$ cat src/rtl/vga_timing_pkg.sv
// rtl/vga_timing_pkg.sv - 640x480@60 raster constants and the coordinate type shared with renderers
package vga_timing_pkg;

  localparam int COORD_W = 10;

  localparam int VGA_H_ACTIVE = 640;
  localparam int VGA_H_FP     = 16;
  localparam int VGA_H_SYNC   = 96;
  localparam int VGA_H_BP     = 48;
  localparam int VGA_V_ACTIVE = 480;
  localparam int VGA_V_FP     = 10;
  localparam int VGA_V_SYNC   = 2;
  localparam int VGA_V_BP     = 33;

  localparam int VGA_H_TOTAL = VGA_H_ACTIVE + VGA_H_FP + VGA_H_SYNC + VGA_H_BP;
  localparam int VGA_V_TOTAL = VGA_V_ACTIVE + VGA_V_FP + VGA_V_SYNC + VGA_V_BP;

  typedef logic [COORD_W-1:0] coord_t;

endpackage

$ cat src/rtl/vga_sync_gen_if.sv
// rtl/vga_sync_gen_if.sv - raster position/sync bundle; frame_tick present under VGA_SYNC_FRAME_TICK_EN
interface vga_sync_gen_if;
  import vga_timing_pkg::*;

  logic   pixel_tick;
  coord_t coluna;
  coord_t linha;
  logic   areaAtiva;
  logic   hsync;
  logic   vsync;
`ifdef VGA_SYNC_FRAME_TICK_EN
  logic   frame_tick;

  modport master (output pixel_tick, coluna, linha, areaAtiva, hsync, vsync, frame_tick);
  modport slave  (input  pixel_tick, coluna, linha, areaAtiva, hsync, vsync, frame_tick);
`else
  modport master (output pixel_tick, coluna, linha, areaAtiva, hsync, vsync);
  modport slave  (input  pixel_tick, coluna, linha, areaAtiva, hsync, vsync);
`endif

endinterface

$ cat src/rtl/vga_axis_counter.sv
// rtl/vga_axis_counter.sv - one raster axis: wrapping position counter plus next-state active/sync decode
module vga_axis_counter
  import vga_timing_pkg::*;
#(
  parameter int TOTAL      = VGA_H_TOTAL,
  parameter int SYNC_START = VGA_H_ACTIVE + VGA_H_FP,
  parameter int SYNC_WIDTH = VGA_H_SYNC,
  parameter int ACTIVE_LEN = VGA_H_ACTIVE
) (
  input  logic   clk,
  input  logic   rst_n,
  input  logic   en,
  output coord_t count,
  output logic   wrap,
  output logic   active_nxt,
  output logic   sync_nxt
);

  localparam coord_t LAST       = coord_t'(TOTAL - 1);
  localparam coord_t ACT_END    = coord_t'(ACTIVE_LEN);
  localparam coord_t SYNC_FIRST = coord_t'(SYNC_START);
  localparam coord_t SYNC_END   = coord_t'(SYNC_START + SYNC_WIDTH);

  coord_t count_q;
  coord_t count_d;

  // advance on enable, wrapping at the last position; flags decode the value about to be loaded
  always_comb begin
    wrap       = en && (count_q == LAST);
    count_d    = count_q;
    if (en) begin
      count_d = (count_q == LAST) ? '0 : count_q + coord_t'(1);
    end
    active_nxt = (count_d < ACT_END);
    sync_nxt   = (count_d >= SYNC_FIRST) && (count_d < SYNC_END);
  end

  // position register parks at the last position so the first enable lands on 0
  always_ff @(posedge clk or negedge rst_n) begin
    if (!rst_n) begin
      count_q <= LAST;
    end else begin
      count_q <= count_d;
    end
  end

  assign count = count_q;

endmodule

$ cat src/rtl/vga_sync_gen.sv
// rtl/vga_sync_gen.sv - VGA raster timing generator; VGA_SYNC_FRAME_TICK_EN adds a start-of-vblank frame_tick
module vga_sync_gen
  import vga_timing_pkg::*;
#(
  parameter int H_ACTIVE = VGA_H_ACTIVE,
  parameter int H_FP     = VGA_H_FP,
  parameter int H_SYNC   = VGA_H_SYNC,
  parameter int H_BP     = VGA_H_BP,
  parameter int V_ACTIVE = VGA_V_ACTIVE,
  parameter int V_FP     = VGA_V_FP,
  parameter int V_SYNC   = VGA_V_SYNC,
  parameter int V_BP     = VGA_V_BP,
  parameter bit SYNC_POL = 1'b0,
  parameter int CLK_DIV  = 2
) (
  input logic            clk,
  input logic            rst_n,
  vga_sync_gen_if.master vga
);

  localparam int H_TOTAL = H_ACTIVE + H_FP + H_SYNC + H_BP;
  localparam int V_TOTAL = V_ACTIVE + V_FP + V_SYNC + V_BP;
  localparam int DIV_W   = (CLK_DIV > 1) ? $clog2(CLK_DIV) : 1;
  localparam logic [DIV_W-1:0] DIV_LAST = DIV_W'(CLK_DIV - 1);

  logic [DIV_W-1:0] div_q, div_d;
  logic             tick;

  // pixel-rate divider: tick on the last count, then restart
  always_comb begin
    tick  = (div_q == DIV_LAST);
    div_d = tick ? '0 : div_q + DIV_W'(1);
  end

  // divider register
  always_ff @(posedge clk or negedge rst_n) begin
    if (!rst_n) begin
      div_q <= '0;
    end else begin
      div_q <= div_d;
    end
  end

  coord_t h_count, v_count;
  logic   h_wrap, v_wrap;
  logic   h_act_nxt, v_act_nxt, h_sync_nxt, v_sync_nxt;

  vga_axis_counter #(
    .TOTAL     (H_TOTAL),
    .SYNC_START(H_ACTIVE + H_FP),
    .SYNC_WIDTH(H_SYNC),
    .ACTIVE_LEN(H_ACTIVE)
  ) u_h_counter (
    .clk       (clk),
    .rst_n     (rst_n),
    .en        (tick),
    .count     (h_count),
    .wrap      (h_wrap),
    .active_nxt(h_act_nxt),
    .sync_nxt  (h_sync_nxt)
  );

  vga_axis_counter #(
    .TOTAL     (V_TOTAL),
    .SYNC_START(V_ACTIVE + V_FP),
    .SYNC_WIDTH(V_SYNC),
    .ACTIVE_LEN(V_ACTIVE)
  ) u_v_counter (
    .clk       (clk),
    .rst_n     (rst_n),
    .en        (h_wrap),
    .count     (v_count),
    .wrap      (v_wrap),
    .active_nxt(v_act_nxt),
    .sync_nxt  (v_sync_nxt)
  );

  logic pixel_tick_q, pixel_tick_d;
  logic area_q, area_d;
  logic hsync_q, hsync_d;
  logic vsync_q, vsync_d;

  // flags load from next-state decode on the tick, so they line up with the new position
  always_comb begin
    pixel_tick_d = tick;
    area_d       = area_q;
    hsync_d      = hsync_q;
    vsync_d      = vsync_q;
    if (tick) begin
      area_d  = h_act_nxt && v_act_nxt;
      hsync_d = h_sync_nxt ? SYNC_POL : ~SYNC_POL;
      vsync_d = v_sync_nxt ? SYNC_POL : ~SYNC_POL;
    end
  end

  // output flag registers
  always_ff @(posedge clk or negedge rst_n) begin
    if (!rst_n) begin
      pixel_tick_q <= 1'b0;
      area_q       <= 1'b0;
      hsync_q      <= ~SYNC_POL;
      vsync_q      <= ~SYNC_POL;
    end else begin
      pixel_tick_q <= pixel_tick_d;
      area_q       <= area_d;
      hsync_q      <= hsync_d;
      vsync_q      <= vsync_d;
    end
  end

`ifdef VGA_SYNC_FRAME_TICK_EN
  logic frame_tick_q, frame_tick_d;

  // position becomes (0, V_ACTIVE) exactly when a line wraps out of the last visible line
  always_comb begin
    frame_tick_d = h_wrap && (v_count == coord_t'(V_ACTIVE - 1));
  end

  // frame tick register
  always_ff @(posedge clk or negedge rst_n) begin
    if (!rst_n) begin
      frame_tick_q <= 1'b0;
    end else begin
      frame_tick_q <= frame_tick_d;
    end
  end

  assign vga.frame_tick = frame_tick_q;
`endif

  // a frame wrap can only happen on a line wrap
  assert property (@(posedge clk) disable iff (!rst_n) v_wrap |-> h_wrap);

  assign vga.pixel_tick = pixel_tick_q;
  assign vga.coluna     = h_count;
  assign vga.linha      = v_count;
  assign vga.areaAtiva  = area_q;
  assign vga.hsync      = hsync_q;
  assign vga.vsync      = vsync_q;

endmodule

$ cat src/flat_wrapper.sv
// flat-port wrapper written by rule: the top's interface ports become plain ports
module vga_sync_gen_flat import vga_timing_pkg::*;
#(
  parameter int H_ACTIVE = VGA_H_ACTIVE,
  parameter int H_FP     = VGA_H_FP,
  parameter int H_SYNC   = VGA_H_SYNC,
  parameter int H_BP     = VGA_H_BP,
  parameter int V_ACTIVE = VGA_V_ACTIVE,
  parameter int V_FP     = VGA_V_FP,
  parameter int V_SYNC   = VGA_V_SYNC,
  parameter int V_BP     = VGA_V_BP,
  parameter bit SYNC_POL = 1'b0,
  parameter int CLK_DIV  = 2
)
  (clk, rst_n, vga_pixel_tick, vga_coluna, vga_linha, vga_areaAtiva, vga_hsync, vga_vsync);
  vga_sync_gen_if vga_i ();
  input logic clk;
  input logic rst_n;
  output wire logic [$bits(vga_i.pixel_tick)-1:0] vga_pixel_tick;
  output wire logic [$bits(vga_i.coluna)-1:0] vga_coluna;
  output wire logic [$bits(vga_i.linha)-1:0] vga_linha;
  output wire logic [$bits(vga_i.areaAtiva)-1:0] vga_areaAtiva;
  output wire logic [$bits(vga_i.hsync)-1:0] vga_hsync;
  output wire logic [$bits(vga_i.vsync)-1:0] vga_vsync;
  assign vga_pixel_tick = vga_i.pixel_tick;
  assign vga_coluna = vga_i.coluna;
  assign vga_linha = vga_i.linha;
  assign vga_areaAtiva = vga_i.areaAtiva;
  assign vga_hsync = vga_i.hsync;
  assign vga_vsync = vga_i.vsync;
  vga_sync_gen #(.H_ACTIVE(H_ACTIVE), .H_FP(H_FP), .H_SYNC(H_SYNC), .H_BP(H_BP), .V_ACTIVE(V_ACTIVE), .V_FP(V_FP), .V_SYNC(V_SYNC), .V_BP(V_BP), .SYNC_POL(SYNC_POL), .CLK_DIV(CLK_DIV)) u_core (.clk(clk), .rst_n(rst_n), .vga(vga_i));
endmodule
$ cat config.mk
export PLATFORM = ihp-sg13g2
export DESIGN_NAME = vga_sync_gen_flat
export DESIGN_NICKNAME = d
export VERILOG_FILES = /design/src/rtl/vga_timing_pkg.sv /design/src/rtl/vga_sync_gen_if.sv /design/src/rtl/vga_axis_counter.sv /design/src/rtl/vga_sync_gen.sv /design/src/flat_wrapper.sv
export SDC_FILE = /design/constraint.sdc
export NUM_CORES = 1
export LEC_CHECK = 0
export BUFFER_PORTS_ARGS = -buffer_cell sg13g2_buf_2
export CAP_MARGIN = 20
export CORE_AREA = 24 24 89 92
export CTS_CLUSTER_SIZE = 5
export DETAILED_ROUTE_END_ITERATION = 8
export DIE_AREA = 0 0 113 116
export PLACE_DENSITY = 0.83
export SLEW_MARGIN = 20
export SYNTH_ARGS = -nofsm -noshare
export SYNTH_HDL_FRONTEND = slang
export SYNTH_SLANG_ARGS = --single-unit
export TNS_END_PERCENT = 20
$ cat constraint.sdc
create_clock -name clk -period 2.71 [get_ports clk]
set_input_delay 0.1355 -clock clk [delete_from_list [all_inputs] [get_ports clk]]
set_output_delay 0.1355 -clock clk [all_outputs]
set_load 0.005 [all_outputs]
==> results of run 1 <==
-- layout by cell type (no fill, tap or decap), types with 3 or more instances in the layout --
cell       n
or4_1      3
nand4_1    4
and2_1     3
nor2_1    11
buf_2     30
nor4_1     6
buf_1      6
inv_1     22
xnor2_1   10
nor3_1     5
nand3_1    7
o21ai_1    6
nand2_1   11
dfrbpq_1  25
a221oi_1   3
xor2_1     3
nand2b_1   3
-- flip-flops by register name, summed over array words and instances, names as in the netlist --
register,cells
u_core.vga.hsync,1
u_core.vga.areaAtiva,1
u_core.vga.pixel_tick,1
u_core.div_q,1
u_core.vga.vsync,1
u_core.u_v_counter.count,10
u_core.u_h_counter.count,10
-- area by class of cell --
type	count	area (sq um)
sequential	25	1225
inverter	19	103.4
fill	198	1488
timing repair buffer	31	270.3
multi-input combinational	94	1016
clock buffer	5	45.36
clock inverter	3	16.33
-- power groups by stage --
stage	sequential, mW	clock [mW]	combinational (mW)
after floorplan	0.489	0	0.0000141
after global placement	0.488	0	0.00555
after detailed placement	0.488	0	0.00587
after CTS	0.479	0.118	0.00583
after global routing	0.477	0.136	0.00627
final	0.479	0.116	0.00568
-- cell families (layout without fill, tap and decap cells) --
family,Yosys count,in the layout,synth area share
AND/OR/NAND/NOR,67,67,0.2743
AO/OA/AOI/OAI,11,11,0.05133
XOR/XNOR,13,13,0.07969
flip-flops,25,25,0.5172
buffers and inverters,20,58,0.05364
multiplexers,3,3,0.02376
-- routing by layer --
layer	part of all wire	vias to the layer above
Metal1	-	567
Metal2	0.57	465
Metal3	0.40	34
Metal4	0.030	0
Metal5	0	-
-- how the worst min path moves through the flow --
stage,start,endpoint,slack (ns),depth (start not counted)
after global placement,u_core.div_q,u_core.div_q,0.29,1
after CTS,rst_n,u_core.vga.vsync,0.1,1
after detailed placement,u_core.div_q,u_core.div_q,0.30,1
after floorplan,u_core.div_q,u_core.vga.pixel_tick,0.21,0
final,rst_n,u_core.vga.vsync,0.10,1
after global routing,rst_n,u_core.vga.vsync,0.07,1
-- stage by stage --
step                utilization  hold slack [ns]  setup slack [ns]  total power, mW  cell area (sq um)
floorplan                     -           0.2118             1.392           0.4887               2368
global route             0.6427          0.07067             1.028           0.6193               2676
detailed placement       0.6279           0.2956             1.246           0.4941               2615
finish                   0.6427           0.1030             1.178           0.6011               2676
CTS                      0.6427           0.1000             1.176           0.6029               2676
global placement         0.6279           0.2870             1.308           0.4938               2615
-- critical path, cell delays in order (launching register included) --
cell,delay (ns)
dfrbpq_1,0.25
nor3_1,0.18
nand2_1,0.19
nor4_1,0.32
mux2_2,0.25
a221oi_1,0.10
mux2_1,0.12
==> qor.csv, run 1 <==
metric,value,unit
outcome,finished clean,
r2r_cells,6,
fin_crit,1.532,ns
startpoint,u_core.u_h_counter.count[1],
gp_congestion,0.5079,
wl_metal3,1711,um
metal4_usage,0,
metal2_usage,0.1262,
postSynthAreaPerCell,17.03,sq um
min_path_type,in2async,
dp.cells,169,
nWellTaps,0,
ys_top_cells_by_area,"dfrbpq_1 52%, xnor2_1 6.1%, inv_1 4.4%",
insertion_delay,0.21,ns
swShare,0.1339,
start_util,0.5686,
rsz0062_at_grt,no,
p_leak,109.4,nW
routedLengthmetal2,2453,um
nets,178,
crit_path_max_fanout,7,
max_slew.worst_pin.slew,0.3466,ns
critPathKind,reg2reg,
numCtsBuffers,5,
synth-seq-cells,25,
grt_max_degree,9,
rr_endpoint,u_core.vga.areaAtiva,
ant_nets,0,
die_h,116,um
end_kind,flip-flop,
slew_viol_final,0,
p_int,520.5,uW
clock_power_share,0.194,
first_pass_iters,4,
io-pin-count,26,
p_seq_frac,0.797,
ir_drop,2.050,mV
grtUsagemetal3,0.06691,
rows,17,
slew_headroom,0.8618,
clock-sinks,25,
fin_cells,177,
wl,4296,um
tns,0,ns
critPathRequiredTime,2.80,ns
drv_fanout,0,
yosysUniqueCellTypes,29,
synth_fp_nets,141,
cts.repair.resized,0,
synth_top_cell_by_area,dfrbpq_1,
avgViaCountPerCell,6.023,
n_antenna_cell,0,
post-dp-hpwl,3465,um
syn-cell-area,2368,sq um
cts_tree,built,
grt_pass1_vias,1050,
cts-root-buf,buf_2,
cp-start-kind,flip-flop,
grt_pass1_wl,6710,um
drive_above_1_share,0.1921,
core,4164,sq um
cts_buffer_depth,2,
rr_startpoint,u_core.u_h_counter.count[1],
min_period_over_period,0.5655,
cp.arrival,1.62,ns
p_per_area,224.6,nW/um^2
critPathCapture,u_core.vga.areaAtiva,
max_freq,0.6525,GHz
synthDominantCellAreaShare,0.5172,
io_buffers,25,
overflow,0,
antenna_found_initial,0,
htreeDepth,2,
syn_inst,139,
cts_setup_buffers,0,
setup-violations-final,0,
dr_wl_metal4,131,um
grt-busiest-layer,Metal2,
hold_viol_final,0,
maxCapViolations,0,
cts.hold.buffers_added,0,
wl_per_cell,24.27,um
dominantRegCellSynth,dfrbpq_1,
synthMostInstantiatedCell,dfrbpq_1,
drt_iter0_markers,140,
syn_to_final_growth,13.03,%
p_switching,80.51,uW
drc,0,
r2r_setup_slack,1.18,ns
fin_worst_skew,0.01422,ns
die_w,113,um
grt.total_usage,0.04685,
synthTopCellsByCount,"25 x dfrbpq_1, 19 x inv_1, 11 x nand2_1, 11 x nor2_1, 10 x xnor2_1",
vias,1066,
path_clk_slew,0.08,ns
die_area,13110,sq um
seq_area_frac_synth,0.5172,
combPwrFrac,0.009,
ys_warn_count,1,
No activity file was read; power rests on OpenSTA's default activity.
==> inputs of run 2 (changes only) <==
- ABC_AREA: default -> 1
- PLACE_DENSITY: 0.83 -> 0.78
- clock period: 2.71 -> 1.41 ns (I/O delays scaled with it)
==> qor.csv, run 2 <==
metric,value,unit,change
outcome,finished clean,,unchanged
grt_pass1_wl,7027,um,was 6710 um
seq_area,1227,sq um,was 1225 sq um
max_slew.worst_pin.slew,0.2227,ns,was 0.3466 ns
cp-start-kind,flip-flop,,unchanged
fin_worst_skew,0.008811,ns,was 0.01422 ns
cts_buffer_depth,2,,unchanged
overflow,0,,unchanged
grt.total_usage,0.04936,,was 0.04685
hold_viol_final,0,,unchanged
ys_warn_count,1,,unchanged
max_freq,0.7153,GHz,was 0.6525 GHz
placed_area,2508,sq um,was 2615 sq um
fin_util,0.6336,,was 0.6427
yosysUniqueCellTypes,22,,was 29
wl_per_cell,23.41,um,was 24.27 um
grt_pass1_vias,1030,,was 1050
synthTopCellsByCount,"26 x inv_1, 25 x dfrbpq_1, 15 x nand2_1",,"was 25 x dfrbpq_1, 19 x inv_1, 11 x nand2_1, 11 x nor2_1, 10 x xnor2_1"
drt_iter0_markers,95,,was 140
drv_fanout,0,,unchanged
fin_area,2638,sq um,was 2676 sq um
final_common_cell,buf_2,,unchanged
slew_headroom,0.9112,,was 0.8618
maxCapViolations,0,,unchanged
cp_top_family,simple AND/OR/NAND/NOR gates,,unchanged
drc,0,,unchanged
avgViaCountPerCell,5.830,,was 6.023
core,4164,sq um,unchanged
dominantRegCellSynth,dfrbpq_1,,unchanged
critPathRequiredTime,1.51,ns,was 2.80 ns
syn_to_final_growth,21.67,%,was 13.03%
die_w,113,um,unchanged
syn_inst,135,,was 139
rsz0062_at_grt,yes,,was no
numCtsBuffers,5,,unchanged
grt_max_degree,9,,unchanged
ys_top_cells_by_area,"dfrbpq_1 56%, inv_1 6.5%, nand3_1 5.4%",,"was dfrbpq_1 52%, xnor2_1 6.1%, inv_1 4.4%"
p_total,1.161,mW,was 601.1 uW
layout_common_cells,"33 x buf_2, 29 x inv_1, 24 x dfrbpq_1, 17 x buf_1, 15 x nand2_1",,"was 30 x buf_2, 25 x dfrbpq_1, 22 x inv_1, 11 x nor2_1, 11 x nand2_1"
fillCellCount,216,,was 198
insertion_delay,0.21,ns,about the same
post-dp-hpwl,3523,um,was 3465 um
fin_crit,1.398,ns,was 1.532 ns
slowest_stage,dfrbpq_1,,was nor4_1
crit_path_max_fanout,4,,was 7
path_clk_slew,0.07,ns,was 0.08 ns
synthMostInstantiatedCell,inv_1,,was dfrbpq_1
nets,189,,was 178
crit_buf_inv,2,,was 0
nWellTaps,0,,unchanged
synth_fp_nets,137,,was 141
n_antenna_cell,0,,unchanged
wl,4402,um,was 4296 um
drive_above_1_share,0.2394,,was 0.1921
htreeDepth,2,,unchanged
cts_tree,built,,unchanged
min_path_type,in2async,,unchanged
synthDominantCellAreaShare,0.5649,,was 0.5172
postSynthAreaPerCell,16.06,sq um,was 17.03 sq um
first_pass_iters,4,,unchanged
end_kind,flip-flop,,unchanged
critPathKind,reg2reg,,unchanged
die_area,13110,sq um,unchanged
min_period_over_period,0.9915,,was 0.5655
ir_drop,2.590,mV,was 2.050 mV
cts.hold.buffers_added,0,,unchanged
p_leak,108.3,nW,was 109.4 nW
synth-seq-cells,25,,unchanged
p_per_area,439.9,nW/um^2,was 224.6 nW/um^2
io-pin-count,26,,unchanged
syn-cell-area,2168,sq um,was 2368 sq um
multi_input_area,812.9,sq um,was 1016 sq um
setup-violations-final,0,,unchanged
cts-root-buf,buf_2,,unchanged
cp.arrival,1.49,ns,was 1.62 ns
start_util,0.5207,,was 0.5686
antenna_found_initial,0,,unchanged
gp_congestion,0.5022,,was 0.5079
ant_nets,0,,unchanged
cp_slowest_stage_delay,0.23,ns,was 0.32 ns
io_buffers,25,,unchanged
slew_viol_final,0,,unchanged
vias,1096,,was 1066
rows,17,,unchanged
worstPathCellList,nor3_2 -> buf_2 -> nand4_1 -> nor3_2 -> buf_1 -> nand4_1 -> nand3_1 -> nor2_1 -> nor2_1 -> nand2_1 -> nand2_1,,was nor3_1 -> nand2_1 -> nor4_1 -> mux2_2 -> a221oi_1 -> mux2_1
clock-sinks,25,,unchanged
seq_area_frac_synth,0.5649,,was 0.5172
die_h,116,um,unchanged
place_ws,-0.07616,ns,was 1.246 ns
synth_top_cell_by_area,dfrbpq_1,,unchanged
fin_ws,0.01204,ns,was 1.178 ns
==> run 2: worst paths after layout <==
check	from	to	slack (ns)	depth (start not counted)
max	u_core.u_h_counter.count[0]	u_core.vga.areaAtiva	0.01	11
min	rst_n	u_core.u_v_counter.count[8]	0.06	1
max reg2reg	u_core.u_h_counter.count[0]	u_core.vga.areaAtiva	0.01	11
min reg2reg	u_core.div_q	u_core.div_q	0.29	1
max in group asynchronous	rst_n	u_core.u_h_counter.count[2]	1.06	2
min in group clk	u_core.div_q	u_core.div_q	0.29	1
==> run 2: what timing repair did <==
action / 4_1_cts / 5_1_grt
hold endpoints to repair: 0 / 0
setup buffers: 1 / 4
gates resized for setup: 2 / 4
pin swaps: 0 / 7
endpoints found under the setup margin: 2 / 6
==> run 2: area by class of cell <==
class | instances | area share
Inverter | 27 | 0.06052
Multi-Input combinational cell | 83 | 0.3081
Clock inverter | 3 | 0.006190
Sequential cell | 25 | 0.4649
Timing Repair Buffer | 45 | 0.1431
Clock buffer | 5 | 0.01719
==> run 2: metrics by stage <==
step	TNS [ns]	hold slack (ns)	cells
final	0	0.05958	188
after global routing	-0.5071	0.03091	188
after CTS	0	0.05155	184
after detailed placement	-0.1362	0.2718	175
after global placement	0	0.2684	175
after floorplan	-0.2183	0.1675	135
==> run 2: routing by layer <==
layer | GRT usage | wire length [um]
Metal5 | 0 | 0
Metal3 | 0.06495 | 1606
Metal2 | 0.1389 | 2529
Metal4 | 0.001055 | 266
==> run 2: report_power, final <==
part           switching, mW  total (mW)  internal [mW]
Clock                  0.150       0.228         0.0778
Combinational        0.00914      0.0111        0.00199
Sequential                 0       0.921          0.921
Total                  0.159        1.16           1.00
==> run 2: logic make-up (layout without fill, tap and decap cells) <==
group / count (synthesis) / count (layout) / synth area share
compound gates: 7 / 7 / 0.03093
flops: 25 / 25 / 0.5649
xor+xnor: 7 / 7 / 0.04686
buf+inv: 27 / 80 / 0.07364
simple gates: 69 / 69 / 0.2837
==> inputs of run 3 (changes only) <==
- CORE_AREA: 24 24 89 92 -> 24 24 87 90
- DIE_AREA: 0 0 113 116 -> 0 0 111 114
- PLACE_DENSITY: 0.78 -> 0.82
- clock period: 1.41 -> 1.8 ns (I/O delays scaled with it)
==> qor.csv, run 3 (synthesis results as in run 2) <==
metric,value,unit,change
outcome,finished clean,,unchanged
cp_slowest_stage_delay,0.27,ns,was 0.23 ns
overflow,0,,unchanged
min_period_over_period,0.8982,,was 0.9915
ant_nets,0,,unchanged
max_slew.worst_pin.slew,0.2624,ns,was 0.2227 ns
layout_common_cells,"30 x buf_2, 29 x inv_1, 24 x dfrbpq_1, 15 x nand2_1, 13 x nand3_1",,"was 33 x buf_2, 29 x inv_1, 24 x dfrbpq_1, 17 x buf_1, 15 x nand2_1"
ir_drop,2.067,mV,was 2.590 mV
slowest_stage,dfrbpq_2,,was dfrbpq_1
grt.total_usage,0.04815,,was 0.04936
cp-start-kind,flip-flop,,unchanged
maxCapViolations,0,,unchanged
insertion_delay,0.21,ns,about the same
gp_congestion,0.4941,,was 0.5022
io-pin-count,26,,unchanged
wl,4195,um,was 4402 um
critPathRequiredTime,1.90,ns,was 1.51 ns
syn_to_final_growth,15.57,%,was 21.67%
vias,1036,,was 1096
combPwrFrac,0.010,,about the same
grt_pass1_vias,1014,,was 1030
io_buffers,25,,unchanged
rows,16,,was 17
die_w,111,um,was 113 um
p_switching,124.8,uW,was 159.4 uW
fin_crit,1.617,ns,was 1.398 ns
r2r_setup_slack,0.18,ns,was 0.01 ns
n_antenna_cell,0,,unchanged
p_per_area,362.8,nW/um^2,was 439.9 nW/um^2
nWellTaps,0,,unchanged
die_area,12650,sq um,was 13110 sq um
p_int,784.2,uW,was 1.001 mW
cts_buffer_depth,2,,unchanged
drive_above_1_share,0.2312,,was 0.2394
grt_pass1_wl,6415,um,was 7027 um
max_freq,0.6185,GHz,was 0.7153 GHz
drv_fanout,0,,unchanged
drt_iter0_markers,51,,was 95
core,3803,sq um,was 4164 sq um
start_util,0.5701,,was 0.5207
place_ws,0.1048,ns,was -0.07616 ns
wl_per_cell,24.25,um,was 23.41 um
slew_headroom,0.8954,,was 0.9112
cts_tree,built,,unchanged
slew_viol_final,0,,unchanged
avgViaCountPerCell,5.988,,was 5.830
final_common_cell,buf_2,,unchanged
critPathKind,reg2reg,,unchanged
htreeDepth,2,,unchanged
grt_max_degree,9,,unchanged
drc,0,,unchanged
p_seq_frac,0.794,,about the same
die_h,114,um,was 116 um
setup-violations-final,0,,unchanged
cts-root-buf,buf_2,,unchanged
tns,0,ns,unchanged
cts.hold.buffers_added,0,,unchanged
fin_ws,0.1833,ns,was 0.01204 ns
end_kind,flip-flop,,unchanged
hold_viol_final,0,,unchanged
fin_worst_skew,0.006100,ns,was 0.008811 ns
crit_path_max_fanout,7,,was 4
post-dp-hpwl,3239,um,was 3523 um
path_clk_slew,0.08,ns,was 0.07 ns
antenna_found_initial,0,,unchanged
clock-sinks,25,,unchanged
min_path_type,in2async,,unchanged
nets,174,,was 189
p_leak,91.93,nW,was 108.3 nW
holdWs,0.09884,ns,was 0.05958 ns
worstPathCellList,inv_8 -> nor3_2 -> nand3_1 -> buf_1 -> nor3_2 -> nand3_1 -> nand2_1 -> nand2_1 -> nor2b_1 -> nor2b_1 -> nor2_1 -> nor2_1 -> nand2_1 -> nand2_1,,was nor3_2 -> buf_2 -> nand4_1 -> nor3_2 -> buf_1 -> nand4_1 -> nand3_1 -> nor2_1 -> nor2_1 -> nand2_1 -> nand2_1
crit_top_cell,nand2_1,,
cp.arrival,1.71,ns,was 1.49 ns
clock_power_share,0.196,,was 0.197
numCtsBuffers,5,,unchanged
swShare,0.1372,,was 0.1373
first_pass_iters,4,,unchanged
run 3: final timing paths:
check,from,endpoint,depth (start not counted)
max,u_core.div_q,u_core.vga.areaAtiva,14
min,rst_n,u_core.u_v_counter.count[7],1
max reg2reg,u_core.div_q,u_core.vga.areaAtiva,14
min reg2reg,u_core.div_q,u_core.vga.pixel_tick,0
max in group asynchronous,rst_n,u_core.u_h_counter.count[0],3
min in group clk,u_core.div_q,u_core.vga.pixel_tick,0
run 3: metrics by stage:
step / cell area (sq um) / cells / utilization / total power, mW
floorplan: 2168 / 135 / - / 0.7357
global placement: 2431 / 165 / 0.6393 / 0.7439
detailed placement: 2431 / 165 / 0.6393 / 0.7445
CTS: 2493 / 173 / 0.6555 / 0.9162
global route: 2506 / 173 / 0.6589 / 0.9369
finish: 2506 / 173 / 0.6589 / 0.9091
run 3: cell type report:
type / count / area [sq um]
clock inverter: 3 / 16.33
fill: 204 / 1297
inverter: 27 / 159.7
sequential: 25 / 1227
timing repair buffer: 30 / 263.1
multi-input combinational: 83 / 794.7
clock buffer: 5 / 45.36
run 3: repair_timing:
item | CTS | global route
setup endpoints to repair | 0 | 2
resized for setup | 0 | 3
setup buffers | 0 | 0
hold endpoints to repair | 0 | 0
run 3: routing by layer:
metal | track usage | part of all wire | vias up | wire length (um)
Metal1 | - | - | 525 | -
Metal3 | 0.06877 | 0.39 | 26 | 1655
Metal4 | 0 | 0.032 | 0 | 135
Metal2 | 0.1327 | 0.57 | 485 | 2404
Metal5 | 0 | 0 | - | 0
run 3: worst max-delay path, delay by kind of cell, from the launching register on:
family | cells | cell delay, ns
and+or+nand+nor | 12 | 1.04
buffers and inverters | 2 | 0.20
DFF | 1 | 0.27
run 3: power groups by stage:
stage | combinational (mW) | clock [mW] | sequential (mW)
floorplan | 0.0000117 | 0 | 0.736
global placement | 0.00879 | 0 | 0.735
detailed placement | 0.00934 | 0 | 0.735
CTS | 0.00941 | 0.187 | 0.720
global route | 0.0102 | 0.208 | 0.719
finish | 0.00917 | 0.178 | 0.722
